### config.mk
export PLATFORM = ihp-sg13g2
export DESIGN_NAME = reg_ac_multi
export DESIGN_NICKNAME = d
export VERILOG_FILES = /design/src/rtl/reg_pkg.sv /design/src/rtl/reg_ac_addsat.sv /design/src/rtl/reg_ac_multi.sv
export SDC_FILE = /design/constraint.sdc
export NUM_CORES = 1
export LEC_CHECK = 0
export BUFFER_PORTS_ARGS = -buffer_cell sg13g2_buf_1
export CAP_MARGIN = 0
export CORE_MARGIN = 24
export CORE_UTILIZATION = 51
export CTS_CLUSTER_DIAMETER = 200
export CTS_CLUSTER_SIZE = 7
export DETAILED_ROUTE_END_ITERATION = 7
export PLACE_DENSITY_LB_ADDON = 0.1
export SKIP_CTS_REPAIR_TIMING = 1
export SLEW_MARGIN = 20
export SYNTH_ARGS = -nofsm -noshare
export SYNTH_HDL_FRONTEND = slang
export SYNTH_SLANG_ARGS = --single-unit
export TNS_END_PERCENT = 30
### constraint.sdc
create_clock -name clk -period 2.4 [get_ports clk]
set_input_delay 0.24 -clock clk [delete_from_list [all_inputs] [get_ports clk]]
set_output_delay 0.24 -clock clk [all_outputs]
set_load 0.01 [all_outputs]
### src/rtl/reg_pkg.sv
// Shared op-select encoding for the accumulator/address register and the
// core control FSM that drives it, plus the priority encoder that maps the
// individual strobe inputs onto a single operation.
package reg_pkg;

  typedef enum logic [2:0] {
    OP_HOLD = 3'd0,
    OP_CLR  = 3'd1,
    OP_LOAD = 3'd2,
    OP_ACC  = 3'd3,
    OP_INCK = 3'd4,
    OP_INC  = 3'd5
  } op_e;

  // Exactly one accumulator op per cycle: clr > load > acc > inck > inc.
  function automatic op_e op_select(input logic clr, input logic load,
                                    input logic acc, input logic inck,
                                    input logic inc);
    op_e op;
    op = OP_HOLD;
    if (clr)       op = OP_CLR;
    else if (load) op = OP_LOAD;
    else if (acc)  op = OP_ACC;
    else if (inck) op = OP_INCK;
    else if (inc)  op = OP_INC;
    return op;
  endfunction

endpackage

### src/rtl/reg_ac_addsat.sv
// WIDTH+1 bit adder with a build-time choice of wrap or clamp-to-all-ones.
// The carry out is reported in both modes so the caller can track overflow.
module reg_ac_addsat #(
  parameter int WIDTH = 16,
  parameter int SAT   = 0
) (
  input  logic [WIDTH-1:0] a_i,
  input  logic [WIDTH-1:0] b_i,
  output logic [WIDTH-1:0] sum_o,
  output logic             carry_o
);

  logic [WIDTH:0] wide_sum;

  assign wide_sum = {1'b0, a_i} + {1'b0, b_i};
  assign carry_o  = wide_sum[WIDTH];

  generate
    if (SAT != 0) begin : g_sat
      // Clamp: any carry out pins the result at the largest representable value.
      always_comb begin
        sum_o = wide_sum[WIDTH-1:0];
        if (wide_sum[WIDTH]) sum_o = '1;
      end
    end else begin : g_wrap
      // Wrap: drop the carry, result is modulo 2^WIDTH.
      always_comb begin
        sum_o = wide_sum[WIDTH-1:0];
      end
    end
  endgenerate

endmodule

### src/rtl/reg_ac_multi.sv
// Accumulator/address register for the matrix-multiply cores: load, +1,
// +stride K, +data_in accumulate and clear, with wrap/saturate arithmetic,
// sticky overflow and limit detection for loop control.
module reg_ac_multi
  import reg_pkg::*;
#(
  parameter int WIDTH   = 16,
  parameter int SAT     = 0,
  parameter int K_RESET = 1
) (
  input  logic             clk,
  input  logic             reset,
  input  logic             clr,
  input  logic             load_enable,
  input  logic             acc,
  input  logic             inck,
  input  logic             inc,
  input  logic             load_k,
  input  logic [WIDTH-1:0] data_in,
  input  logic [WIDTH-1:0] limit,
  output logic [WIDTH-1:0] data_out,
  output logic [WIDTH-1:0] k_out,
  output logic             ovf,
  output logic             zero,
  output logic             at_limit,
  output logic             hit
);

  op_e              op;
  logic [WIDTH-1:0] addend;
  logic [WIDTH-1:0] sum;
  logic             carry;

  logic [WIDTH-1:0] acc_q, acc_d;
  logic [WIDTH-1:0] k_q, k_d;
  logic             ovf_q, ovf_d;
  logic             hit_q, hit_d;

  // Decode the strobes into one op and pick the adder operand for it.
  always_comb begin
    op     = op_select(clr, load_enable, acc, inck, inc);
    addend = WIDTH'(1);
    case (op)
      OP_ACC:  addend = data_in;
      OP_INCK: addend = k_q;     // old K even when load_k is high this cycle
      default: addend = WIDTH'(1);
    endcase
  end

  reg_ac_addsat #(
    .WIDTH (WIDTH),
    .SAT   (SAT)
  ) u_addsat (
    .a_i     (acc_q),
    .b_i     (addend),
    .sum_o   (sum),
    .carry_o (carry)
  );

  // Next-state for accumulator, sticky overflow, hit pulse and stride.
  always_comb begin
    acc_d = acc_q;
    ovf_d = ovf_q;
    hit_d = 1'b0;
    k_d   = load_k ? data_in : k_q;
    case (op)
      OP_CLR: begin
        acc_d = '0;
        ovf_d = 1'b0;
      end
      OP_LOAD: begin
        acc_d = data_in;
        ovf_d = 1'b0;
      end
      OP_ACC, OP_INCK, OP_INC: begin
        acc_d = sum;
        ovf_d = ovf_q | carry;
        hit_d = (sum == limit);
      end
      default: begin
        acc_d = acc_q;
      end
    endcase
  end

  // State registers; reset takes effect immediately and discards any op.
  always_ff @(posedge clk or posedge reset) begin
    if (reset) begin
      acc_q <= '0;
      k_q   <= WIDTH'(K_RESET);
      ovf_q <= 1'b0;
      hit_q <= 1'b0;
    end else begin
      acc_q <= acc_d;
      k_q   <= k_d;
      ovf_q <= ovf_d;
      hit_q <= hit_d;
    end
  end

  assign data_out = acc_q;
  assign k_out    = k_q;
  assign ovf      = ovf_q;
  assign hit      = hit_q;
  assign zero     = (acc_q == '0);
  assign at_limit = (acc_q == limit);

endmodule

Word level (Yosys, flattened, before mapping) --
Cells that the tools add are included. W data, S select, Z words.
Cells by class: add/subtract/negate cells 1, eq/ne operators 7, multiplexer cells 9, bitwise operators 1, reductions and logical operators 5
Operators with widths (number):
- $pmux W16 S3 | 1
- $eq A16 B16 Y1 | 2
- $pmux W16 S2 | 1
- $add A16 B16 Y17 | 1
- $logic_not A16 Y1 | 1
- $mux W3 | 5
- $eq A3 B2 Y1 const B | 2
- $eq A3 B3 Y1 const B | 2
- $eq A3 B1 Y1 const B | 1
- $reduce_bool A3 Y1 | 1
- $reduce_or A3 Y1 | 1
- $pmux W1 S2 | 1
- $reduce_bool A2 Y1 | 1
- $reduce_or A2 Y1 | 1
- $mux W1 | 1
- $or A1 B1 Y1 | 1
Word-level totals: register bits after elaboration 34, input bits 40, output and inout port bits 36, logic and storage cells 27

Depth between registers and ports, before layout --
Gate-level depths: netlist of the first run.
depth in word-level cells 10, gate-level depth with buffers 18, mapped depth without buffers 14

Cells and area by module --
A second synthesis of the first run with hierarchy kept.
Unflattened totals: cells, all modules 333, area, all modules 4919.3 um^2
Modules (own cells, without submodules):
- reg_ac_multi | instances 1, cells an instance 221, area an instance 3721.9 um^2, seq. area each 1665.6 um^2
- reg_ac_addsat | instances 1, cells an instance 112, area an instance 1197.4 um^2, seq. area each 0.0 um^2

Least setup slack after synthesis of the first run --
OpenSTA, ideal clock, no wires.
path type input to register, from input clr, to register hit_q (netlist: hit), library setup time 139 ps, arrival 2413 ps, required time 2261 ps, path slack -152 ps, cell stages on the path 17, buffers on the path 3, cell sequence buf_8 -> or2_2 -> a21oi_2 -> nand3_1 -> a221oi_1 -> buf_2 -> a21oi_2 -> or2_1 -> a221oi_1 -> a221oi_1 -> or3_1 -> buf_4 -> a221oi_1 -> or4_2 -> xor2_1 -> xnor2_1 -> nor4_1
Between the ends: longest elaborated chain between the ends 6, elaborated cells between the ends (all ways) 9, those cells by class 1 x add/sub; 4 x eq/ne; 3 x mux; 1 x reduce/logical
Ends and longest elaborated chain:
- from (decl) | line reg_ac_multi.sv:13 | input logic clr,
- $mux W3 * | line reg_pkg.sv:21 | if (clr) op = OP_CLR;
- $eq A3 B3 Y1 / $eq A3 B2 Y1 (equally long branches) | line reg_ac_multi.sv:43, reg_ac_multi.sv:66
- $pmux W16 S2 | line reg_ac_multi.sv:43 | case (op)
- $add A16 B16 Y17 | line reg_ac_addsat.sv:15 | assign wide_sum = {1'b0, a_i} + {1'b0, b_i};
- $eq A16 B16 Y1 | line reg_ac_multi.sv:78 | hit_d = (sum == limit);
- $mux W1 * | line reg_ac_multi.sv:66 | case (op)
- net hit_d | line reg_ac_multi.sv:37 | logic hit_q, hit_d;
- to (signal assigned) | line reg_ac_multi.sv:97 | hit_q <= hit_d;
- to (decl) | line reg_ac_multi.sv:37
Mark *: on every way through the listed nets, which the timed path passes. The rest lies on a longest branch. A chain may end at the register's enable or synchronous reset.

Worst setup path after layout of the first run --
from register k_q[2] (netlist: k_out[2]), to register hit_q (netlist: hit)
Between the ends: longest elaborated chain between the ends 4
Ends and longest elaborated chain:
- from (decl) | line reg_ac_multi.sv:35 | logic [WIDTH-1:0] k_q, k_d;
- from (signal assigned) | line reg_ac_multi.sv:90 | k_q <= WIDTH'(K_RESET);
- from (signal assigned) | line reg_ac_multi.sv:95 | k_q <= k_d;
- $pmux W16 S2 | line reg_ac_multi.sv:43
- $add A16 B16 Y17 | line reg_ac_addsat.sv:15
- $eq A16 B16 Y1 | line reg_ac_multi.sv:78
- $mux W1 | line reg_ac_multi.sv:66
- net hit_d | line reg_ac_multi.sv:37
The timed path passes the listed nets, and every way through them passes these cells.

==> results of run 1 <==
[report_power, final]
| part | switching [mW] | internal, mW |
|---|---|---|
| Clock | 0.155 | 0.145 |
| Sequential | 0.0313 | 0.811 |
| Combinational | 0.193 | 0.149 |
| Total | 0.379 | 1.10 |
[layout make-up]
class                      count  area share
timing repair buffer         182       0.202
clock inverter                 6     0.00481
inverter                      17      0.0136
sequential                    34       0.246
multi-input combinational    322       0.515
clock buffer                   9      0.0192
[registers in the layout, indices dropped and copies added, names as in the netlist]
signal,count
hit,1
data_out,16
ovf,1
k_out,16
[per-stage QoR]
stage | worst slack (ns) | instances | instance area [um^2]
2_1_floorplan | -0.121 | 402 | 5550
3_3_place_gp | -0.192 | 547 | 6520
3_5_place_dp | -0.226 | 547 | 6520
4_1_cts | 0.0228 | 562 | 6680
5_1_grt | -0.151 | 570 | 6790
6_report | 0.0314 | 570 | 6790
[placed cells by master (no fill, tap or decap), drive strengths merged, types with 10 or more instances in the layout]
cell type,netlist,layout
nand2b,10,10
inv,17,23
mux2,15,15
xnor2,37,37
a21oi,45,45
and2,10,10
buf,29,191
nand2,25,25
a22oi,14,14
o21ai,15,15
dfrbpq,34,34
xor2,19,19
nor2,44,44
nor4,13,13
nand3,16,16
[cell families after synthesis]
logic type	Yosys count	synth area share
xor gates and xnor gates	56	0.146
buffers and inverters	46	0.0745
and+or+nand+nor	167	0.274
AOI/OAI and AO/OA	84	0.156
DFF	34	0.300
muxes	15	0.0490
[routing by layer]
metal | up-vias | part of all wire | wire length, um
Metal1 | 1754 | - | -
Metal2 | 1526 | 0.47 | 6800
Metal3 | 75 | 0.49 | 7170
Metal4 | 0 | 0.039 | 568
Metal5 | - | 0 | 0
[worst max-delay path by stage]
| stage | start | endpoint | slack, ns | cells past startpoint |
|---|---|---|---|---|
| global placement | load_enable | hit$_DFF_PP0_ | -0.19 | 17 |
| global route | k_out[1]$_DFFE_PP0P_ | hit$_DFF_PP0_ | -0.15 | 15 |
| floorplan | load_enable | hit$_DFF_PP0_ | -0.12 | 17 |
| CTS | k_out[1]$_DFFE_PP0P_ | hit$_DFF_PP0_ | 0.02 | 15 |
| finish | k_out[2]$_DFFE_PP0P_ | hit$_DFF_PP0_ | 0.03 | 16 |
| detailed placement | load_enable | hit$_DFF_PP0_ | -0.23 | 17 |
[critical path, stage by stage, from the launching register on]
cell	delay, ns
dfrbpq_1	0.20
nand3b_1	0.11
a21oi_2	0.11
buf_1	0.10
nor2_1	0.04
a221oi_1	0.11
buf_2	0.13
a21oi_2	0.06
or2_1	0.11
a221oi_1	0.19
a221oi_1	0.15
or3_1	0.20
a221oi_1	0.17
or4_2	0.14
xor2_1	0.14
xnor2_1	0.12
nor4_2	0.15
==> metrics.yaml, run 1 <==
die:
  initial_utilization: 0.542
  num_io_pins: 76
  die_y_um: 152
  die_w_um: 152
  nWellTaps: 0
  rows: 26
  core-area_mm2: 0.0102
  die_area_mm2: 0.0232
clocking:
  clock-root-buffer: "buf_4"
  h-tree-depth: 3
  cts.path.max_buffers: 2
  cts_tree: "built"
  cts_made_buffers: 9
  clk_pin_slew_worst_paths_ns: 0.05
  clock_sinks: 34
  clkLatencyLatePin_ns: 0.23
placement:
  io_buffers: 75
  gp_congestion: 0.523
  place_hpwl_um: 12100
synth:
  syn_nets: 442
  yosysSeqAreaShare: 0.300
  synth_area_mm2: 0.00555
  synth_seq_cells: 34
  yosysTopAreaCellShare: 0.300
  synth_area_leaders: "dfrbpq_1 30%, xnor2_1 9.7%, a21oi_1 6.5%"
  syn_inst: 402
  netlist_top_cells_count: "43 x nor2_1, 40 x a21oi_1, 37 x xnor2_1"
  yosysMostFrequentCell: "nor2_1"
  synth_top_area_cell: "dfrbpq_1"
  yosys_warnings: 1
  ys_types: 36
  avgSynthCellArea_um2: 13.8
  synth_ff_type: "dfrbpq_1"
timing:
  setup_violations: 0
  final.period_utilization: 0.987
  fmax_ghz: 0.422
  finalSetupTns_ns: 0
  slew_headroom: 0.893
  slew_viol_final: 0
  tightest_slew_ns: 0.268
  layout_min_cycle_time_ns: 2.37
  fin_skew_ns: 0.00805
  hold_ws_ns: 0.226
  rsz0062_at_grt: "yes"
  drv_fanout: 0
  finalHoldViolations: 0
routing:
  avgViaCountPerCell: 5.89
  drt_iter0_drc: 245
  via_count: 3355
  dr.pass1.iters: 4
  postRouteAntennaNets: 0
  drc: 0
  wl_per_cell_um: 25.5
  routed_wl_um: 14500
global_route:
  grt_max_degree: 9
  grt_pass1_vias: 3469
  overflow: 0
  grtUsagemetal3: 0.150
  grt_usage: 0.0854
  antenna_found_initial: 0
  use_metal4: 0
  use_metal2: 0.196
  grt.busiest_layer: "Metal2"
  grt_pass1_wl_um: 22600
critical_path:
  rr_endpoint: "hit$_DFF_PP0_"
  r2r_slack_ns: 0.03
  path_class: "reg2reg"
  rr_startpoint: "k_out[2]$_DFFE_PP0P_"
  crit_fanout: 3
  crit_path_start_kind: "register"
  critPathRequiredTime_ns: 2.49
  arrival_ns: 2.46
  r2r_cells: 16
  cp-end-kind: "register"
power:
  power.leakage_nw: 238
  power_mw: 1.48
  ir_worst_vdd_uv: 1930
  p_per_area_mw_per_mm2: 219
finish:
  post-route-util: 0.664
  syn_to_final_growth_pct: 22.4
  final_layout_size_suffix_gt1_frac: 0.0667
  fillers: 583
  multi_input_area_mm2: 0.00350
  finalNetCount: 606
  regArea_mm2: 0.00167
  antennaDiodeCount: 0
flow_run:
  maxCapViolations: 0
hold_path:
  whs_path_depth: 3
  min_path_type: "in2reg"
  hold_path_end: "data_out[9]$_DFFE_PP0P_"
  min-delay-start: "data_in[9]"
status:
  status: "finished, final reports clean"
Note: power is estimated with default switching activity, not from simulation.
==> run 2, diff against run 1 <==
--- a/constraint.sdc
+++ b/constraint.sdc
@@ -3,2 +3,2 @@
 set_output_delay 0.24 -clock clk [all_outputs]
-set_load 0.01 [all_outputs]
+set_load 0.005 [all_outputs]
==> run 2 against run 1 <==
  * Worst hold slack worse by 0.0055 ns
  * Global-route usage rose by 0.067 points
  * Count of clock-buffer cells in the layout stayed put
  * Non-clock buffer count grew 8
  * Clock skew shrank 0.0024 ns
  * Cell count grew 1.4%
  * Via count rose by 1.8%
  * Combinational power about the same
  * Sequential cell count unchanged
  * First-iteration DRC count fell by 1.6%
  * Utilization rose by 1.3 points
  * Largest power group unchanged
  * Highest routed layer unchanged
==> metrics.yaml, run 2 (synthesized netlist as in run 1, its figures left out) <==
timing:
  drv_fanout: 0  # unchanged
  slew_viol_final: 0  # unchanged
  slew_headroom: 0.879  # was 0.893
  hold_ws_ns: 0.220  # was 0.226 ns
  final.period_utilization: 0.981  # was 0.987
  fmax_ghz: 0.425  # was 0.422 GHz
  fin_skew_ns: 0.00560  # was 0.00805 ns
  tightest_slew_ns: 0.303  # was 0.268 ns
  rsz0062_at_grt: "yes"  # unchanged
  finalHoldViolations: 0  # unchanged
  layout_min_cycle_time_ns: 2.35  # was 2.37 ns
  setup_violations: 0  # unchanged
die:
  initial_utilization: 0.542  # unchanged
  core-area_mm2: 0.0102  # unchanged
  die_area_mm2: 0.0232  # unchanged
  die_w_um: 152  # unchanged
  rows: 26  # unchanged
  num_io_pins: 76  # unchanged
  die_y_um: 152  # unchanged
  nWellTaps: 0  # unchanged
flow_run:
  maxCapViolations: 0  # unchanged
critical_path:
  critPathRequiredTime_ns: 2.50  # was 2.49 ns
  arrival_ns: 2.45  # was 2.46 ns
  r2r_slack_ns: 0.05  # was 0.03 ns
  path_class: "reg2reg"  # unchanged
  crit_path_start_kind: "register"  # unchanged
  crit_fanout: 3  # unchanged
  cp-end-kind: "register"  # unchanged
  crit_chain: "nand3b_1, a21oi_2, buf_2, a21oi_2, a221oi_1, buf_2, a21oi_2, or2_1, a221oi_1, a221oi_1, or3_1, buf_1, buf_1, xnor2_1, a22oi_1, nand4_1, nor4_2"  # was nand3b_1, a21oi_2, buf_1, nor2_1, a221oi_1, buf_2, a21oi_2, or2_1, a221oi_1, a221oi_1, or3_1, a221oi_1, or4_2, xor2_1, xnor2_1, nor4_2
  slowest_delay_ns: 0.19  # was 0.20 ns
  cp_slowest_cell: "dfrbpq_2"  # was dfrbpq_1
routing:
  routed_wl_um: 14800  # was 14500 um
  wl_per_cell_um: 25.5  # about the same
  drc: 0  # unchanged
  postRouteAntennaNets: 0  # unchanged
  drt_iter0_drc: 241  # was 245
  avgViaCountPerCell: 5.91  # was 5.89
  via_count: 3415  # was 3355
  dr.pass1.iters: 4  # unchanged
hold_path:
  min_path_type: "in2reg"  # unchanged
placement:
  io_buffers: 75  # unchanged
  placedInstanceArea_mm2: 0.00652  # unchanged
  gp_congestion: 0.522  # was 0.523
  place_hpwl_um: 12100  # about the same
finish:
  layout_common_cells: "170 x buf_1, 41 x nor2_1, 37 x xnor2_1"  # was 170 x buf_1, 42 x nor2_1, 38 x a21oi_1
  syn_to_final_growth_pct: 24.8  # was 22.4%
  final_layout_size_suffix_gt1_frac: 0.0952  # was 0.0667
  final_area_mm2: 0.00693  # was 0.00679 mm^2
  finalNetCount: 614  # was 606
  final_common_cell: "buf_1"  # unchanged
  antennaDiodeCount: 0  # unchanged
global_route:
  grt_pass1_vias: 3499  # was 3469
  overflow: 0  # unchanged
  antenna_found_initial: 0  # unchanged
  grt_usage: 0.0861  # was 0.0854
  grt_pass1_wl_um: 23000  # was 22600 um
  grt_max_degree: 9  # unchanged
clocking:
  h-tree-depth: 3  # unchanged
  cts_made_buffers: 9  # unchanged
  cts.path.max_buffers: 2  # unchanged
  clock-root-buffer: "buf_4"  # unchanged
  cts_tree: "built"  # unchanged
  clk_pin_slew_worst_paths_ns: 0.05  # about the same
  clkLatencyLatePin_ns: 0.23  # about the same
  clock_sinks: 34  # unchanged
power:
  p_per_area_mw_per_mm2: 215  # was 219 mW/mm^2
  ir_worst_vdd_uv: 3010  # was 1930 uV
  power.leakage_nw: 233  # was 238 nW
status:
  status: "finished, final reports clean"  # unchanged
==> run 2: cell count changes in the layout (fill, tap and decap cells not counted) <==
cell      change
a21oi_1       -3
buf_2         +5
nor3_2        +1
dfrbpq_2      +2
nor2_1        -1
buf_8         +1
nor2b_2       +2
a21oi_2       +3
nor3_1        -1
buf_4         +2
nor2b_1       -2
dfrbpq_1      -2
nor2_2        +1
==> run 2: worst paths after layout <==
| kind | from | endpoint | cells past startpoint |
|---|---|---|---|
| min | data_in[9] | data_out[9]$_DFFE_PP0P_ | 3 |
| min reg2reg | k_out[9]$_DFFE_PP0P_ | k_out[9]$_DFFE_PP0P_ | 1 |
| max reg2reg | k_out[1]$_DFFE_PP0P_ | hit$_DFF_PP0_ | 17 |
| min in group asynchronous | reset | k_out[0]$_DFFE_PP1P_ | 2 |
| max | k_out[1]$_DFFE_PP0P_ | hit$_DFF_PP0_ | 17 |
| max in group asynchronous | reset | data_out[10]$_DFFE_PP0P_ | 4 |
==> run 2: layout make-up <==
class                           instances  area, um^2
Clock buffer                            9         131
Clock inverter                          6        32.7
Fill cell                             564        3310
Inverter                               17        92.5
Multi-Input combinational cell        322        3530
Sequential cell                        34        1670
Timing Repair Buffer                  190        1470
==> run 2: per-stage QoR <==
step	total power [mW]	setup TNS (ns)	setup WS [ns]	util	std cells
final	1.49	0	0.0468	0.677	578
after global routing	1.56	-0.696	-0.139	0.677	578
after CTS	1.47	0	0.00665	0.653	562
after detailed placement	1.17	-1.10	-0.217	0.637	547
after global placement	1.17	-0.720	-0.192	0.637	547
after floorplan	1.05	-0.194	-0.121	-	402
==> run 2: critical path, delay by kind of cell (launching register included) <==
family | cells | cell delay (ns)
AOI/OAI and AO/OA | 7 | 0.77
xor gates and xnor gates | 1 | 0.10
buffers and inverters | 4 | 0.42
DFF | 1 | 0.19
and+or+nand+nor | 5 | 0.73
==> run 2: metal layers <==
| metal | track usage | vias to the layer above | wire, um | share of wire |
|---|---|---|---|---|
| Metal1 | - | 1765 | - | - |
| Metal2 | 0.197 | 1558 | 7100 | 0.48 |
| Metal3 | 0.151 | 92 | 7160 | 0.49 |
| Metal4 | 0.000771 | 0 | 488 | 0.033 |
| Metal5 | 0 | - | 0 | 0 |
==> run 2: where the power goes <==
part | switching [mW] | internal, mW
Sequential | 0.0319 | 0.812
Clock | 0.157 | 0.145
Combinational | 0.187 | 0.154
Total | 0.375 | 1.11
